### config.mk
export PLATFORM = asap7
export DESIGN_NAME = line_queue_scheduler
export DESIGN_NICKNAME = d
export VERILOG_FILES = /design/src/rtl/line_queue_scheduler.sv
export SDC_FILE = /design/constraint.sdc
export NUM_CORES = 1
export LEC_CHECK = 0
export ABC_CLOCK_PERIOD_IN_PS = 343
export BUFFER_PORTS_ARGS = -buffer_cell BUFx2_ASAP7_75t_R
export CAP_MARGIN = 5
export CORE_UTILIZATION = 57
export CORNER = BC
export DETAILED_ROUTE_END_ITERATION = 8
export PLACE_DENSITY_LB_ADDON = 0.3
export SLEW_MARGIN = 20
export SYNTH_ARGS = -nofsm -noshare
export SYNTH_HDL_FRONTEND = slang
export SYNTH_SLANG_ARGS = --single-unit
### constraint.sdc
# times in ps, capacitances in fF
create_clock -name clk_i -period 343 [get_ports clk_i]
set_input_delay 68.6 -clock clk_i [delete_from_list [all_inputs] [get_ports clk_i]]
set_output_delay 68.6 -clock clk_i [all_outputs]
set_load 3 [all_outputs]
### src/rtl/line_queue_scheduler.sv
// Work-queue controller for the nonogram line solver: deduplicated circular queue
// of line indices, one line in flight, crossing lines re-enqueued on change.
module line_queue_scheduler #(
   parameter int ROWS  = 16,
   parameter int COLS  = 16,
   parameter int N     = ROWS + COLS,
   parameter int IDX_W = $clog2(N),
   parameter int MAXL  = (ROWS > COLS) ? ROWS : COLS
) (
   input  logic             clk_i,
   input  logic             rst_i,
   input  logic             start_i,
   output logic             dispatch_valid_o,
   output logic [IDX_W-1:0] dispatch_line_o,
   input  logic             dispatch_ready_i,
   input  logic             result_valid_i,
   output logic             result_ready_o,
   input  logic             result_contradict_i,
   input  logic [MAXL-1:0]  result_changed_i,
   output logic             busy_o,
   output logic             solved_o,
   output logic             contradiction_o,
   output logic [IDX_W:0]   queue_count_o
);

   localparam int KW = (MAXL > 1) ? $clog2(MAXL) : 1;

   localparam logic [2:0] S_IDLE      = 3'd0;
   localparam logic [2:0] S_LOAD      = 3'd1;
   localparam logic [2:0] S_DISPATCH  = 3'd2;
   localparam logic [2:0] S_WAIT      = 3'd3;
   localparam logic [2:0] S_REQUEUE   = 3'd4;
   localparam logic [2:0] S_DONE_OK   = 3'd5;
   localparam logic [2:0] S_DONE_FAIL = 3'd6;

   localparam logic [IDX_W-1:0] LAST_IDX = IDX_W'(N - 1);
   localparam logic [IDX_W-1:0] IDX_ONE  = IDX_W'(1);
   localparam logic [IDX_W-1:0] ROWS_IDX = IDX_W'(ROWS);
   localparam logic [IDX_W:0]   CNT_ONE  = (IDX_W + 1)'(1);
   localparam logic [KW-1:0]    K_ONE    = KW'(1);
   localparam logic [KW-1:0]    ROW_LAST = KW'(COLS - 1);
   localparam logic [KW-1:0]    COL_LAST = KW'(ROWS - 1);

   logic [2:0]       state_q, state_d;
   logic [IDX_W-1:0] head_q, head_d;
   logic [IDX_W-1:0] tail_q, tail_d;
   logic [IDX_W:0]   count_q, count_d;
   logic [N-1:0]     inq_q, inq_d;
   logic [IDX_W-1:0] load_idx_q, load_idx_d;
   logic [IDX_W-1:0] cur_line_q, cur_line_d;
   logic [MAXL-1:0]  changed_q, changed_d;
   logic [KW-1:0]    k_q, k_d;
   logic             solved_q, solved_d;
   logic             contra_q, contra_d;
   logic [IDX_W-1:0] q_mem_q [N];

   logic             push_en, pop_en, mem_we, cur_is_row;
   logic [IDX_W-1:0] push_line, head_line;
   logic [KW-1:0]    k_last;

   function automatic logic [IDX_W-1:0] wrap_inc(input logic [IDX_W-1:0] p);
      return (p == LAST_IDX) ? '0 : p + IDX_ONE;
   endfunction

   assign head_line  = q_mem_q[head_q];
   assign cur_is_row = (cur_line_q < ROWS_IDX);
   assign k_last     = cur_is_row ? ROW_LAST : COL_LAST;

   always_comb begin
      state_d    = state_q;
      head_d     = head_q;
      tail_d     = tail_q;
      count_d    = count_q;
      inq_d      = inq_q;
      load_idx_d = load_idx_q;
      cur_line_d = cur_line_q;
      changed_d  = changed_q;
      k_d        = k_q;
      solved_d   = solved_q;
      contra_d   = contra_q;
      push_en    = 1'b0;
      push_line  = '0;
      pop_en     = 1'b0;
      mem_we     = 1'b0;

      case (state_q)
         S_IDLE, S_DONE_OK, S_DONE_FAIL: begin
            if (start_i) begin
               solved_d   = 1'b0;
               contra_d   = 1'b0;
               head_d     = '0;
               tail_d     = '0;
               count_d    = '0;
               inq_d      = '0;
               load_idx_d = '0;
               state_d    = S_LOAD;
            end
         end
         S_LOAD: begin
            push_en    = 1'b1;
            push_line  = load_idx_q;
            load_idx_d = load_idx_q + IDX_ONE;
            if (load_idx_q == LAST_IDX) state_d = S_DISPATCH;
         end
         S_DISPATCH: begin
            if (count_q == '0) begin
               solved_d = 1'b1;
               state_d  = S_DONE_OK;
            end else if (dispatch_ready_i) begin
               pop_en     = 1'b1;
               cur_line_d = head_line;
               state_d    = S_WAIT;
            end
         end
         S_WAIT: begin
            if (result_valid_i) begin
               if (result_contradict_i) begin
                  contra_d = 1'b1;
                  state_d  = S_DONE_FAIL;
               end else begin
                  changed_d = result_changed_i;
                  k_d       = '0;
                  state_d   = S_REQUEUE;
               end
            end
         end
         S_REQUEUE: begin
            // A row's changed cell k lies on column ROWS+k; a column's on row k.
            push_en   = changed_q[k_q];
            push_line = cur_is_row ? (ROWS_IDX + IDX_W'(k_q)) : IDX_W'(k_q);
            if (k_q == k_last) state_d = S_DISPATCH;
            else               k_d     = k_q + K_ONE;
         end
         default: state_d = S_IDLE;
      endcase

      if (push_en && !inq_q[push_line]) begin
         mem_we           = 1'b1;
         tail_d           = wrap_inc(tail_q);
         count_d          = count_q + CNT_ONE;
         inq_d[push_line] = 1'b1;
      end
      if (pop_en) begin
         head_d           = wrap_inc(head_q);
         count_d          = count_q - CNT_ONE;
         inq_d[head_line] = 1'b0;
      end
   end

   always_ff @(posedge clk_i) begin
      if (rst_i) begin
         state_q    <= S_IDLE;
         head_q     <= '0;
         tail_q     <= '0;
         count_q    <= '0;
         inq_q      <= '0;
         load_idx_q <= '0;
         cur_line_q <= '0;
         changed_q  <= '0;
         k_q        <= '0;
         solved_q   <= 1'b0;
         contra_q   <= 1'b0;
      end else begin
         state_q    <= state_d;
         head_q     <= head_d;
         tail_q     <= tail_d;
         count_q    <= count_d;
         inq_q      <= inq_d;
         load_idx_q <= load_idx_d;
         cur_line_q <= cur_line_d;
         changed_q  <= changed_d;
         k_q        <= k_d;
         solved_q   <= solved_d;
         contra_q   <= contra_d;
      end
   end

   // Queue storage needs no reset: entries are only read between head and tail.
   always_ff @(posedge clk_i) begin
      if (mem_we) q_mem_q[tail_q] <= push_line;
   end

   assign dispatch_valid_o = (state_q == S_DISPATCH) && (count_q != '0);
   assign dispatch_line_o  = dispatch_valid_o ? head_line : '0;
   assign result_ready_o   = (state_q == S_WAIT);
   assign busy_o           = (state_q == S_LOAD) || (state_q == S_DISPATCH) ||
                             (state_q == S_WAIT) || (state_q == S_REQUEUE);
   assign solved_o         = solved_q;
   assign contradiction_o  = contra_q;
   assign queue_count_o    = count_q;

endmodule
Word-level counts from Yosys, hierarchy flattened
Memory sizes are Yosys's and may differ from the RTL's. A register that Yosys moved wholly into a read port is not among the register bits.
Index checks and enable logic that the tools add are counted.

storage, ports and cells
  memory bits (writable) = 160
  output and inout bits = 16
  memories = 1
  flip-flop bits (word level) = 83
  input port bits = 22
  word-level logic and storage cells = 134

memory list
  name     words  width  read ports  clocked after Yosys merged registers in  wr ports  line  text
  q_mem_q  32     5      1           1                                        1         55    logic [IDX_W-1:0] q_mem_q [N];

cells by class
  multiplexer cells = 53
  order comparisons = 6
  $add $sub $neg = 7
  equal/unequal tests = 19
  reduce and logical (&&, ||, !) cells = 32
  bitwise gates (word level) = 5

operators by type and width
  operator                                              number
  2-to-1 mux 32 bit                                     4
  2-to-1 mux 5 bit                                      10
  AND 32 bit                                            1
  inverter 32 bit                                       1
  bitwise OR 32 bit                                     1
  2-to-1 mux 6 bit                                      4
  case mux 5 bit (2 select lines)                       2
  2-to-1 mux 3 bit                                      6
  nonzero test 2 bit                                    8
  adder 5 x 1 -> 5 bit (second input constant)          3
  equality test 5 bit (second input constant)           3
  case mux 3 bit (5 select lines)                       1
  2-to-1 mux 1 bit                                      14
  inequality test 2 bit (second input constant)         7
  < comparator 5 x 6 -> 1 bit (second input constant)   2
  2-to-1 mux 4 bit                                      3
  demux 1 bit (select 5 bit)                            2
  >= comparator 5 x 1 -> 1 bit (second input constant)  2
  equality test 3 bit (second input constant)           3
  AND reduction 3 bit                                   3
  case mux 4 bit (2 select lines)                       1
  AND reduction 2 bit                                   4
  AND reduction 4 bit                                   2
  adder 6 x 1 -> 6 bit (second input constant)          1
  24 further kinds                                      34

Depth between registers and ports, before layout
Gate-level depths: netlist of run 1.

  depth after elaboration = 11
  depth in mapped cells = 15
  depth with buffers taken out = 9

Least setup slack after synthesis of run 1
No wires, ideal clock.

  path kind = register to register
  start point = reg state_q[1]
  end point = mem q_mem_q[10][4] (netlist bit)
  setup slack = 7.6 ps
  arrival = 320.3 ps
  period minus slack after synthesis = 335.4 ps
  setup time = 15.1 ps
  cell stages (with the launch flop) = 14
  required time = 327.9 ps
  buffers on the path = 4
  cell sequence = DFFHQNx1 > INVx1 > BUFx3 > OR4x1 > OAI21x1 > BUFx2 > OR3x1 > AO21x1 > AND5x2 > AND5x2 > BUFx6f > BUFx6f > AND3x1 > AO21x2

on the way
  word-level cells in the longest chain between the ends = 9
  elaborated cells between the ends (all ways) = 11
  those cells by class = eq/ne: 2; mux: 7; reduce/logical: 2

RTL lines
  element                                                              line  text
  start, declared                                                      44    logic [2:0] state_q, state_d;
  start signal, assigned                                               164   state_q <= state_d;
  equality test 3 bit or equality test 3 x 1 -> 1 bit (tied branches)  86    case (state_q)
  case mux 5 bit (2 select lines)                                      86
  binary-select mux 1 bit (select 5 bit)                               137   if (push_en && !inq_q[push_line]) begin
  2-to-1 mux 1 bit (not written as such)                               137
  logical NOT 1 bit                                                    137
  logical AND 1 bit                                                    137
  2-to-1 mux 1 bit                                                     137
  2-to-1 mux 1 bit                                                     180   if (mem_we) q_mem_q[tail_q] <= push_line;
  2-to-1 mux 1 bit (not written as such)                               180
  end, declared                                                        55

Parallel ways exist; a longest one is shown, timed or not. The select of a mux whose other input is x is not followed.

==> results.json, run 1 <==
{
  "synthArstFlopShare_pct": 0,
  "synth_flop_cell": "DFFHQNx1",
  "post-synth-top-area-cell": "DFFHQNx1",
  "yosysTopAreaCellShare_pct": 37.1,
  "hold_path.class": "primary input to flip-flop",
  "grt_max_degree": 47,
  "whs_path_depth": 2,
  "status": "finished, violations left",
  "fin_ws_ps": -45.3,
  "crit_required_ps": 274,
  "antenna_left": 0,
  "hold-path-endpoint": "changed_q[0]",
  "grt-ovfl-total": 0,
  "insertion_delay_ps": 77,
  "slew_headroom_pct": 54.7,
  "cts_buffers": 29,
  "synth.avg_cell_area_um2": 0.124,
  "routedWlPerCell_um": 2.48,
  "cts_tree": "done",
  "die_y_um": 20.3,
  "worstHoldStart": "result_changed_i[0]",
  "start_kind": "flip-flop",
  "track_usage_pct": 12.1,
  "wirelength_um": 4260,
  "dp_hpwl_um": 2820,
  "drc": 0,
  "postPlaceCellArea_um2": 194,
  "final-seq-area_um2": 71.2,
  "first_pass_iters": 4,
  "finalInstanceArea_um2": 206,
  "htree_levels": 1,
  "die_w_um": 20.3,
  "nets": 1588,
  "ys_seq_area_share_pct": 37.1,
  "multi_input_area_um2": 103,
  "ios": 38,
  "tightest_slew_ps": 145,
  "synth_seq_cells": 244,
  "p_sw_mw": 0.962,
  "yosysWarnings": 1,
  "clk_pin_slew_worst_paths_ps": 12,
  "finalCritPeriodShare_pct": 113,
  "crit_type": "flip-flop to primary output",
  "rr_startpoint": "state_q[0]",
  "die_area_um2": 413,
  "power_density_mw_per_mm2": 14800,
  "grt_pass1_wl_um": 6540,
  "rr_worst_depth": 12,
  "synthTopCellsByArea": "DFFHQNx1, AND3x1, OA211x2",
  "initial_core_util_pct": 57.9,
  "crit_fanout": 46,
  "seqPwrFrac_pct": 40.2,
  "clkPwrFrac_pct": 30.5,
  "port_buffers": 37,
  "num_rows": 67,
  "r2r_end": "q_mem_q[19][1]",
  "swShare_pct": 31.6,
  "arrival_ps": 320,
  "diodes": 0,
  "design.core.area_um2": 331,
  "fillCellCount": 1671,
  "finClkSkew_ps": 8.22,
  "drv_cap": 0,
  "end_kind": "primary output",
  "grt_pass1_vias": 12436,
  "area_growth_pct": 7.35,
  "gp_congestion": 0.595,
  "ys_types": 39,
  "vdd_drop_max_mv": 6.16,
  "cts_root_buffer": "BUFx4",
  "p_comb_share_pct": 29.3,
  "setup-violations-final": 5,
  "clock_sinks": 244,
  "drtIter0Drc": 406,
  "finalHoldViolCount": 0,
  "via_per_inst": 8.37,
  "p_leak_nw": 150,
  "violations": "setup timing",
  "vias": 14407,
  "ff2ff_setup_slack_ps": 6,
  "pre_cts_ws_ps": 8.91,
  "rsz0062_at_grt": "yes",
  "syn_inst": 1543,
  "drive_above_1_share_pct": 25.4,
  "synthesis.area_um2": 192,
  "fmax_mhz": 2580,
  "internal-power_mw": 2.09,
  "cts_buffer_depth": 3,
  "period_minus_slack_ps": 388,
  "slew_violations": 0,
  "syn-num-nets": 1565
}
Yosys cell counts, types with 2 or more instances:
library cell,number
AO211x2,6
AO21x2,11
BUFx2,125
INVx2,2
AO32x1,11
OA22x2,2
AND2x2,25
OR2x2,5
AND3x1,209
XOR2x2,2
BUFx6f,11
NAND2x1,148
INVx1,139
AOI221x1,24
AND5x2,4
BUFx3,5
AND5x1,2
AND4x1,12
AO21x1,148
OR4x1,27
OA21x2,27
DFFHQNx1,244
OA211x2,117
AOI211x1,3
AO221x1,4
OR3x1,80
XNOR2x2,4
OAI21x1,9
NOR2x1,33
AOI22x1,2
AOI21x1,94
metrics by stage:
step | power [mW] | TNS [ps] | hold slack, ps | utilization (%) | std cells
2_1_floorplan | 2.00 | 0 | 34.7 | - | 1543
3_3_place_gp | 2.11 | 0 | 35.7 | 58.6 | 1644
3_5_place_dp | 2.12 | 0 | 35.8 | 58.6 | 1644
4_1_cts | 3.03 | -193 | 10.8 | 61.8 | 1714
5_1_grt | 3.11 | -235 | 9.49 | 62.1 | 1722
6_report | 3.05 | -215 | 13.0 | 62.1 | 1722
what timing repair did:
| item | CTS | global route |
|---|---|---|
| hold buffers | 0 | 0 |
| gates resized for setup | 32 | 11 |
| setup endpoints to repair | 5 | 29 |
| pin swaps | 7 | 13 |
| setup buffers | 10 | 7 |
| gates cloned | 7 | 1 |
final cells by class:
| class | count | area share, % |
|---|---|---|
| clock buffers | 52 | 3.64 |
| clock inverters | 1 | 0.0354 |
| inverters | 141 | 3.01 |
| multi-input cells | 1016 | 50.2 |
| flip-flops and latches | 244 | 34.6 |
| well taps | 134 | 1.90 |
| repair buffers | 134 | 6.57 |
registers in the layout, indices dropped and copies added (netlist names), named ones only:
signal / cells
queue_count_o: 6
load_idx_q: 5
k_q: 4
tail_q: 5
q_mem_q: 160
head_q: 5
solved_o: 1
inq_q: 32
state_q: 3
changed_q: 16
cur_line_q: 1
contradiction_o: 1
how the worst max path moves through the flow:
stage          startpoint            endpoint  slack [ps]  cells past startpoint
2_1_floorplan  state_q[1]      q_mem_q[10][4]           8                     13
3_3_place_gp   state_q[0]    queue_count_o[2]          14                     12
3_5_place_dp   state_q[0]    queue_count_o[2]           9                     12
4_1_cts         flip-flop  dispatch_line_o[4]         -39                      9
5_1_grt         flip-flop  dispatch_line_o[4]         -48                      9
6_report        flip-flop  dispatch_line_o[3]         -45                      7
power by group through the flow:
| stage | Sequential [mW] | Clock, mW | Combinational (mW) |
|---|---|---|---|
| finish | 1.23 | 0.930 | 0.892 |
| CTS | 1.23 | 0.931 | 0.870 |
| global placement | 1.26 | 0 | 0.853 |
| detailed placement | 1.26 | 0 | 0.859 |
| floorplan | 1.25 | 0 | 0.749 |
| global route | 1.23 | 0.965 | 0.919 |
worst max-delay path, cell delays in order (launching register included):
cell and delay [ps]:
DFFHQNx1 40, BUFx10 23, OA211x2 45, OR3x1 24
OA211x2 29, OR3x1 27, AND3x1 19, BUFx3 16
metal layers:
layer  GRT usage [%]  vias to the layer above  routed length (um)
M6                 0                        0                   0
M7                 0                        -                   0
M1                 -                     5473                   -
M4              2.39                       90                 558
M5              1.80                        0                  81
M2              30.1                     7796                1540
M3              24.6                     1048                2090
placed cells by master (no fill, tap or decap), types with 27 or more instances in the layout:
master / synthesis / final
AOI21x1: 94 / 94
OA211x2: 117 / 117
NAND2x1: 148 / 145
AO21x1: 148 / 148
BUFx2: 125 / 46
NOR2x1: 33 / 33
AND3x1: 209 / 209
OR3x1: 80 / 78
INVx1: 139 / 139
DFFHQNx1: 244 / 243
BUFx3: 5 / 74
OA21x2: 27 / 27
logic make-up after synthesis:
group                     after synthesis  share of synthesized area, %
AOI/OAI and AO/OA                     460                          27.2
xor gates and xnor gates                6                         0.502
buffers and inverters                 283                          9.12
DFF                                   244                          37.1
and+or+nand+nor                       550                          26.0
No activity file was read; power rests on OpenSTA's default activity.
==> inputs of run 2 (changes only) <==
--- a/config.mk
+++ b/config.mk
@@ -5,6 +5,7 @@
 export SDC_FILE = /design/constraint.sdc
 export NUM_CORES = 1
 export LEC_CHECK = 0
+export ABC_AREA = 1
 export ABC_CLOCK_PERIOD_IN_PS = 343
 export BUFFER_PORTS_ARGS = -buffer_cell BUFx2_ASAP7_75t_R
 export CAP_MARGIN = 5
@@ -12,6 +13,7 @@
 export CORNER = BC
 export DETAILED_ROUTE_END_ITERATION = 8
 export PLACE_DENSITY_LB_ADDON = 0.3
+export REMOVE_ABC_BUFFERS = 1
 export SLEW_MARGIN = 20
 export SYNTH_ARGS = -nofsm -noshare
 export SYNTH_HDL_FRONTEND = slang
==> results.json, run 2 <==
{
  "status": "finished, violations left",
  "violations": "setup timing",
  "initial_core_util_pct": 57.5,
  "worstHoldStart": "result_changed_i[5]",
  "synth.most_common_cell": "INVx1",
  "synthesis.area_um2": 231,
  "start_kind": "flip-flop",
  "largest_register_ffs": 160,
  "grt-ovfl-total": 0,
  "cp.depth": 10,
  "die_y_um": 22.1,
  "grt_pass1_vias": 14835,
  "yosysTopAreaCellShare_pct": 30.8,
  "synth_xor_area_share_pct": 0.417,
  "setup-violations-final": 5,
  "drc": 0,
  "fin_ws_ps": -44.7,
  "synth_commonest_cells": "INVx1, DFFHQNx1, OAI21x1, NAND2x1, AO21x1",
  "crit_fanout": 44,
  "grt_pass1_wl_um": 7830,
  "slowest_delay_ps": 43,
  "path_buf_inv": 2,
  "cts_buffers": 30,
  "whs_path_depth": 2,
  "p_leak_nw": 168,
  "die_w_um": 22.1,
  "num_rows": 74,
  "area_growth_pct": 7.92,
  "finClkSkew_ps": 6.43,
  "yosys.area_share.simple_pct": 31.2,
  "track_usage_pct": 12.4,
  "nets": 1960,
  "via_per_inst": 7.83,
  "synth_comb_area_leader": "simple AND/OR/NAND/NOR gates",
  "synthTopCellsByArea": "DFFHQNx1, NAND3x1, OAI21x1",
  "insertion_delay_ps": 77,
  "yosysWarnings": 1,
  "synthArstFlopShare_pct": 0,
  "period_minus_slack_ps": 388,
  "dp_hpwl_um": 3150,
  "first_pass_iters": 6,
  "synth_fa_ha_area_share_pct": 0,
  "vdd_drop_max_mv": 5.73,
  "rsz0062_at_grt": "yes",
  "synth_seq_cells": 244,
  "cts_tree": "done",
  "cts_buffer_depth": 3,
  "crit_type": "flip-flop to primary output",
  "dpl.cell_count": 2013,
  "stdcell_count": 2105,
  "gp_congestion": 0.584,
  "end_kind": "primary output",
  "htree_levels": 1,
  "drive_above_1_share_pct": 17.8,
  "ys_seq_area_share_pct": 30.8,
  "design.core.area_um2": 401,
  "power_density_mw_per_mm2": 12800,
  "final_common_cell": "INVx1",
  "syn_inst": 1885,
  "slew_headroom_pct": 42.3,
  "cp_cell_sequence": "BUFx6f > AO21x1 > AO21x1 > AOI21x1 > OAI21x1 > NAND2x1 > NAND2x1 > AND2x4 > NOR2x1 > BUFx3",
  "clk_pin_slew_worst_paths_ps": 12,
  "post-synth-top-area-cell": "DFFHQNx1",
  "diodes": 0,
  "clock_sinks": 244,
  "die_area_um2": 489,
  "final_cell_mix": "INVx1, DFFHQNx1, OAI21x1, NAND2x1, AO21x1",
  "crit_required_ps": 274,
  "vias": 16484,
  "drtIter0Drc": 294,
  "finalCoreUtilization_pct": 62.0,
  "slew_violations": 0,
  "routedWlPerCell_um": 2.43,
  "hold_path.class": "primary input to flip-flop",
  "power.total_mw": 3.19,
  "drv_cap": 0,
  "synth.avg_cell_area_um2": 0.122,
  "reg_top3": "q_mem_q x160, inq_q x32, changed_q x16",
  "synth_flop_cell": "DFFHQNx1",
  "regMostFlops": "q_mem_q",
  "antenna_left": 0,
  "synth-compound-area-share_pct": 27.7,
  "arrival_ps": 319,
  "slowest_stage": "DFFHQNx1",
  "hold_ws_ps": 11.3,
  "finalHoldViolCount": 0,
  "rr_worst_depth": 15,
  "fmax_mhz": 2580,
  "crit_family": "compound AO/OA/AOI/OAI gates",
  "ys_types": 34,
  "rr_startpoint": "state_q[1]",
  "wirelength_um": 5120,
  "grt_max_degree": 45,
  "finalCritPeriodShare_pct": 113,
  "cts_root_buffer": "BUFx4",
  "tightest_slew_ps": 185,
  "port_buffers": 37,
  "ios": 38
}
==> run 2: routing by layer <==
metal,part of all wire [%],track usage [%],wire (um),vias up
M5,1.8,1.76,91,2
M1,-,-,-,6263
M6,0,0,0,2
M4,12,2.05,616,103
M3,49,25.5,2520,1068
M7,0.039,0,2,-
M2,37,31.0,1880,9046
==> run 2: worst paths after layout <==
check	endpoint	slack (ps)
max	dispatch_line_o[4]	-45
min	changed_q[5]	11
max reg2reg	q_mem_q[12][1]	9
min reg2reg	q_mem_q[29][1]	43
==> run 2: repair_timing <==
| action | in CTS | in global routing |
|---|---|---|
| pin swaps | 6 | 29 |
| hold buffers | 0 | 0 |
| gates cloned | 3 | 4 |
| gates resized for setup | 18 | 36 |
| setup buffers | 6 | 28 |
| setup endpoints to repair | 8 | 203 |
==> run 2: area by class of cell <==
cell class              count  area (um^2)
well taps                 148         4.32
multi-input cells        1233          137
inverters                 261         11.7
clock buffers              50         6.77
repair buffers            168         17.6
fillers                  2044          152
clock inverters             1       0.0729
flip-flops and latches    244         71.2
==> run 2: kinds of logic after synthesis <==
family | after synthesis
AOI/OAI and AO/OA | 590
xor gates and xnor gates | 6
and+or+nand+nor | 637
buffers and inverters | 408
DFF | 244
==> run 2: power breakdown <==
part	internal, mW	leakage, nW	switching [mW]
clock network	0.475	5.54	0.396
logic	0.340	122	0.815
registers	1.13	40.4	0.0340
total	1.95	168	1.24
==> run 2: metrics by stage <==
stage | worst slack, ps | TNS, ps | instance area [um^2]
finish | -44.7 | -198 | 249
global route | -53.8 | -238 | 249
CTS | -32.4 | -146 | 245
detailed placement | 0.158 | 0 | 237
global placement | 2.61 | 0 | 237
floorplan | -247 | -38695 | 219
==> inputs of run 3 (changes only) <==
--- a/config.mk
+++ b/config.mk
@@ -9,7 +9,7 @@
 export ABC_CLOCK_PERIOD_IN_PS = 343
 export BUFFER_PORTS_ARGS = -buffer_cell BUFx2_ASAP7_75t_R
 export CAP_MARGIN = 5
-export CORE_UTILIZATION = 57
+export CORE_UTILIZATION = 55
 export CORNER = BC
 export DETAILED_ROUTE_END_ITERATION = 8
 export PLACE_DENSITY_LB_ADDON = 0.3
==> results.json, run 3 (same netlist as run 2, synthesis figures left out) <==
{
  "status": "finished, violations left",
  "violations": "setup timing",
  "cts_root_buffer": "BUFx4",
  "rsz0062_at_grt": "yes",
  "antenna_left": 0,
  "first_pass_iters": 4,
  "gp_congestion": 0.575,
  "die_w_um": 22.5,
  "crit_fanout": 5,
  "grt_pass1_vias": 14870,
  "insertion_delay_ps": 78,
  "die_y_um": 22.5,
  "drive_above_1_share_pct": 17.8,
  "setup-violations-final": 5,
  "largest_register_ffs": 160,
  "area_growth_pct": 8.66,
  "hold_path.class": "primary input to flip-flop",
  "arrival_ps": 312,
  "grt_pass1_wl_um": 7740,
  "finalInstanceArea_um2": 251,
  "grt_max_degree": 43,
  "finClkSkew_ps": 6.29,
  "m3_length_um": 2530,
  "tightest_slew_ps": 162,
  "crit_required_ps": 274,
  "fin_ws_ps": -37.4,
  "start_kind": "flip-flop",
  "finalCritPeriodShare_pct": 111,
  "final_cell_mix": "INVx1, DFFHQNx1, OAI21x1, NAND2x1, AO21x1",
  "slew_headroom_pct": 49.3,
  "vdd_drop_max_mv": 5.08,
  "stdcell_count": 2113,
  "power.total_mw": 3.29,
  "period_minus_slack_ps": 380,
  "routedWlPerCell_um": 2.43,
  "htree_levels": 1,
  "fmax_mhz": 2630,
  "postPlaceCellArea_um2": 236,
  "diodes": 0,
  "finalCoreUtilization_pct": 60.7,
  "m2_length_um": 1850,
  "hold_buffers": 0,
  "clock_sinks": 244,
  "port_buffers": 37,
  "drv_cap": 0,
  "nets": 1964,
  "drtIter0Drc": 266,
  "hold_ws_ps": 10.5,
  "track_usage_pct": 11.8,
  "crit_type": "flip-flop to primary output",
  "die_area_um2": 505,
  "cts_buffer_depth": 3,
  "initial_core_util_pct": 55.8,
  "ios": 38,
  "finalHoldViolCount": 0,
  "pre_cts_ws_ps": -7.21,
  "design.core.area_um2": 413,
  "reg_top3": "q_mem_q x160, inq_q x32, changed_q x16",
  "wirelength_um": 5130,
  "vias": 16540,
  "num_rows": 75,
  "cts_buffers": 30,
  "drc": 0,
  "m4_length_um": 620,
  "clk_pin_slew_worst_paths_ps": 12,
  "via_per_inst": 7.83,
  "fin_tns_setup_ps": -147,
  "final_common_cell": "INVx1",
  "grt-ovfl-total": 0,
  "slew_violations": 0,
  "cts_tree": "done",
  "regMostFlops": "q_mem_q",
  "power_density_mw_per_mm2": 13100,
  "end_kind": "primary output",
  "dp_hpwl_um": 3120,
  "p_leak_nw": 171,
  "dpl.cell_count": 2009
}
## run 3: cell count changes in the layout (fill, tap and decap cells not counted), sizes merged
| cell | delta |
|---|---|
| BUF | +6 |
## run 3: path summary, 6_finish.rpt
check	startpoint	slack, ps	endpoint	cells after the start
max	flip-flop	-37	dispatch_line_o[1]	11
min	result_changed_i[2]	10	changed_q[2]	2
max reg2reg	state_q[1]	5	q_mem_q[28][0]	14
min reg2reg	q_mem_q[28][1]	43	q_mem_q[28][1]	3
## run 3: critical path: stages (launching register included)
cell      delay [ps]
DFFHQNx2          53
INVx4             11
BUFx6f            18
BUFx12f           14
AO21x1            16
AO21x1            16
AO21x1            16
AOI21x1           15
NOR2x1            16
NAND2x1           15
AND3x1            22
BUFx3             17
## run 3: power by group
group / internal, mW / total (mW) / switching [mW] / leakage, nW
clock network: 0.550 / 0.957 / 0.407 / 6.44
logic: 0.345 / 1.16 / 0.817 / 124
registers: 1.13 / 1.17 / 0.0347 / 40.4
total: 2.03 / 3.29 / 1.26 / 171
## run 3: repair_timing
item,in CTS,in global routing
cloned,3,6
setup buffers,9,34
resized for setup,20,29
setup endpoints to repair,34,193
pin swaps,10,35
hold endpoints to repair,0,0
## run 3: cell type report
type | instances | area [um^2]
Sequential cell | 244 | 71.2
Timing Repair Buffer | 172 | 18.7
Tap cell | 150 | 4.37
Fill cell | 2196 | 163
Multi-Input combinational cell | 1233 | 137
Clock buffer | 52 | 7.65
Inverter | 261 | 11.6
Clock inverter | 1 | 0.0729
## run 3: per-layer routing
layer,track usage [%],vias up,share of wire [%]
M1,-,6273,-
M2,29.1,9058,36
M3,24.2,1096,49
M4,1.82,111,12
M5,2.09,2,2.3
M6,0,0,0
M7,0,-,0
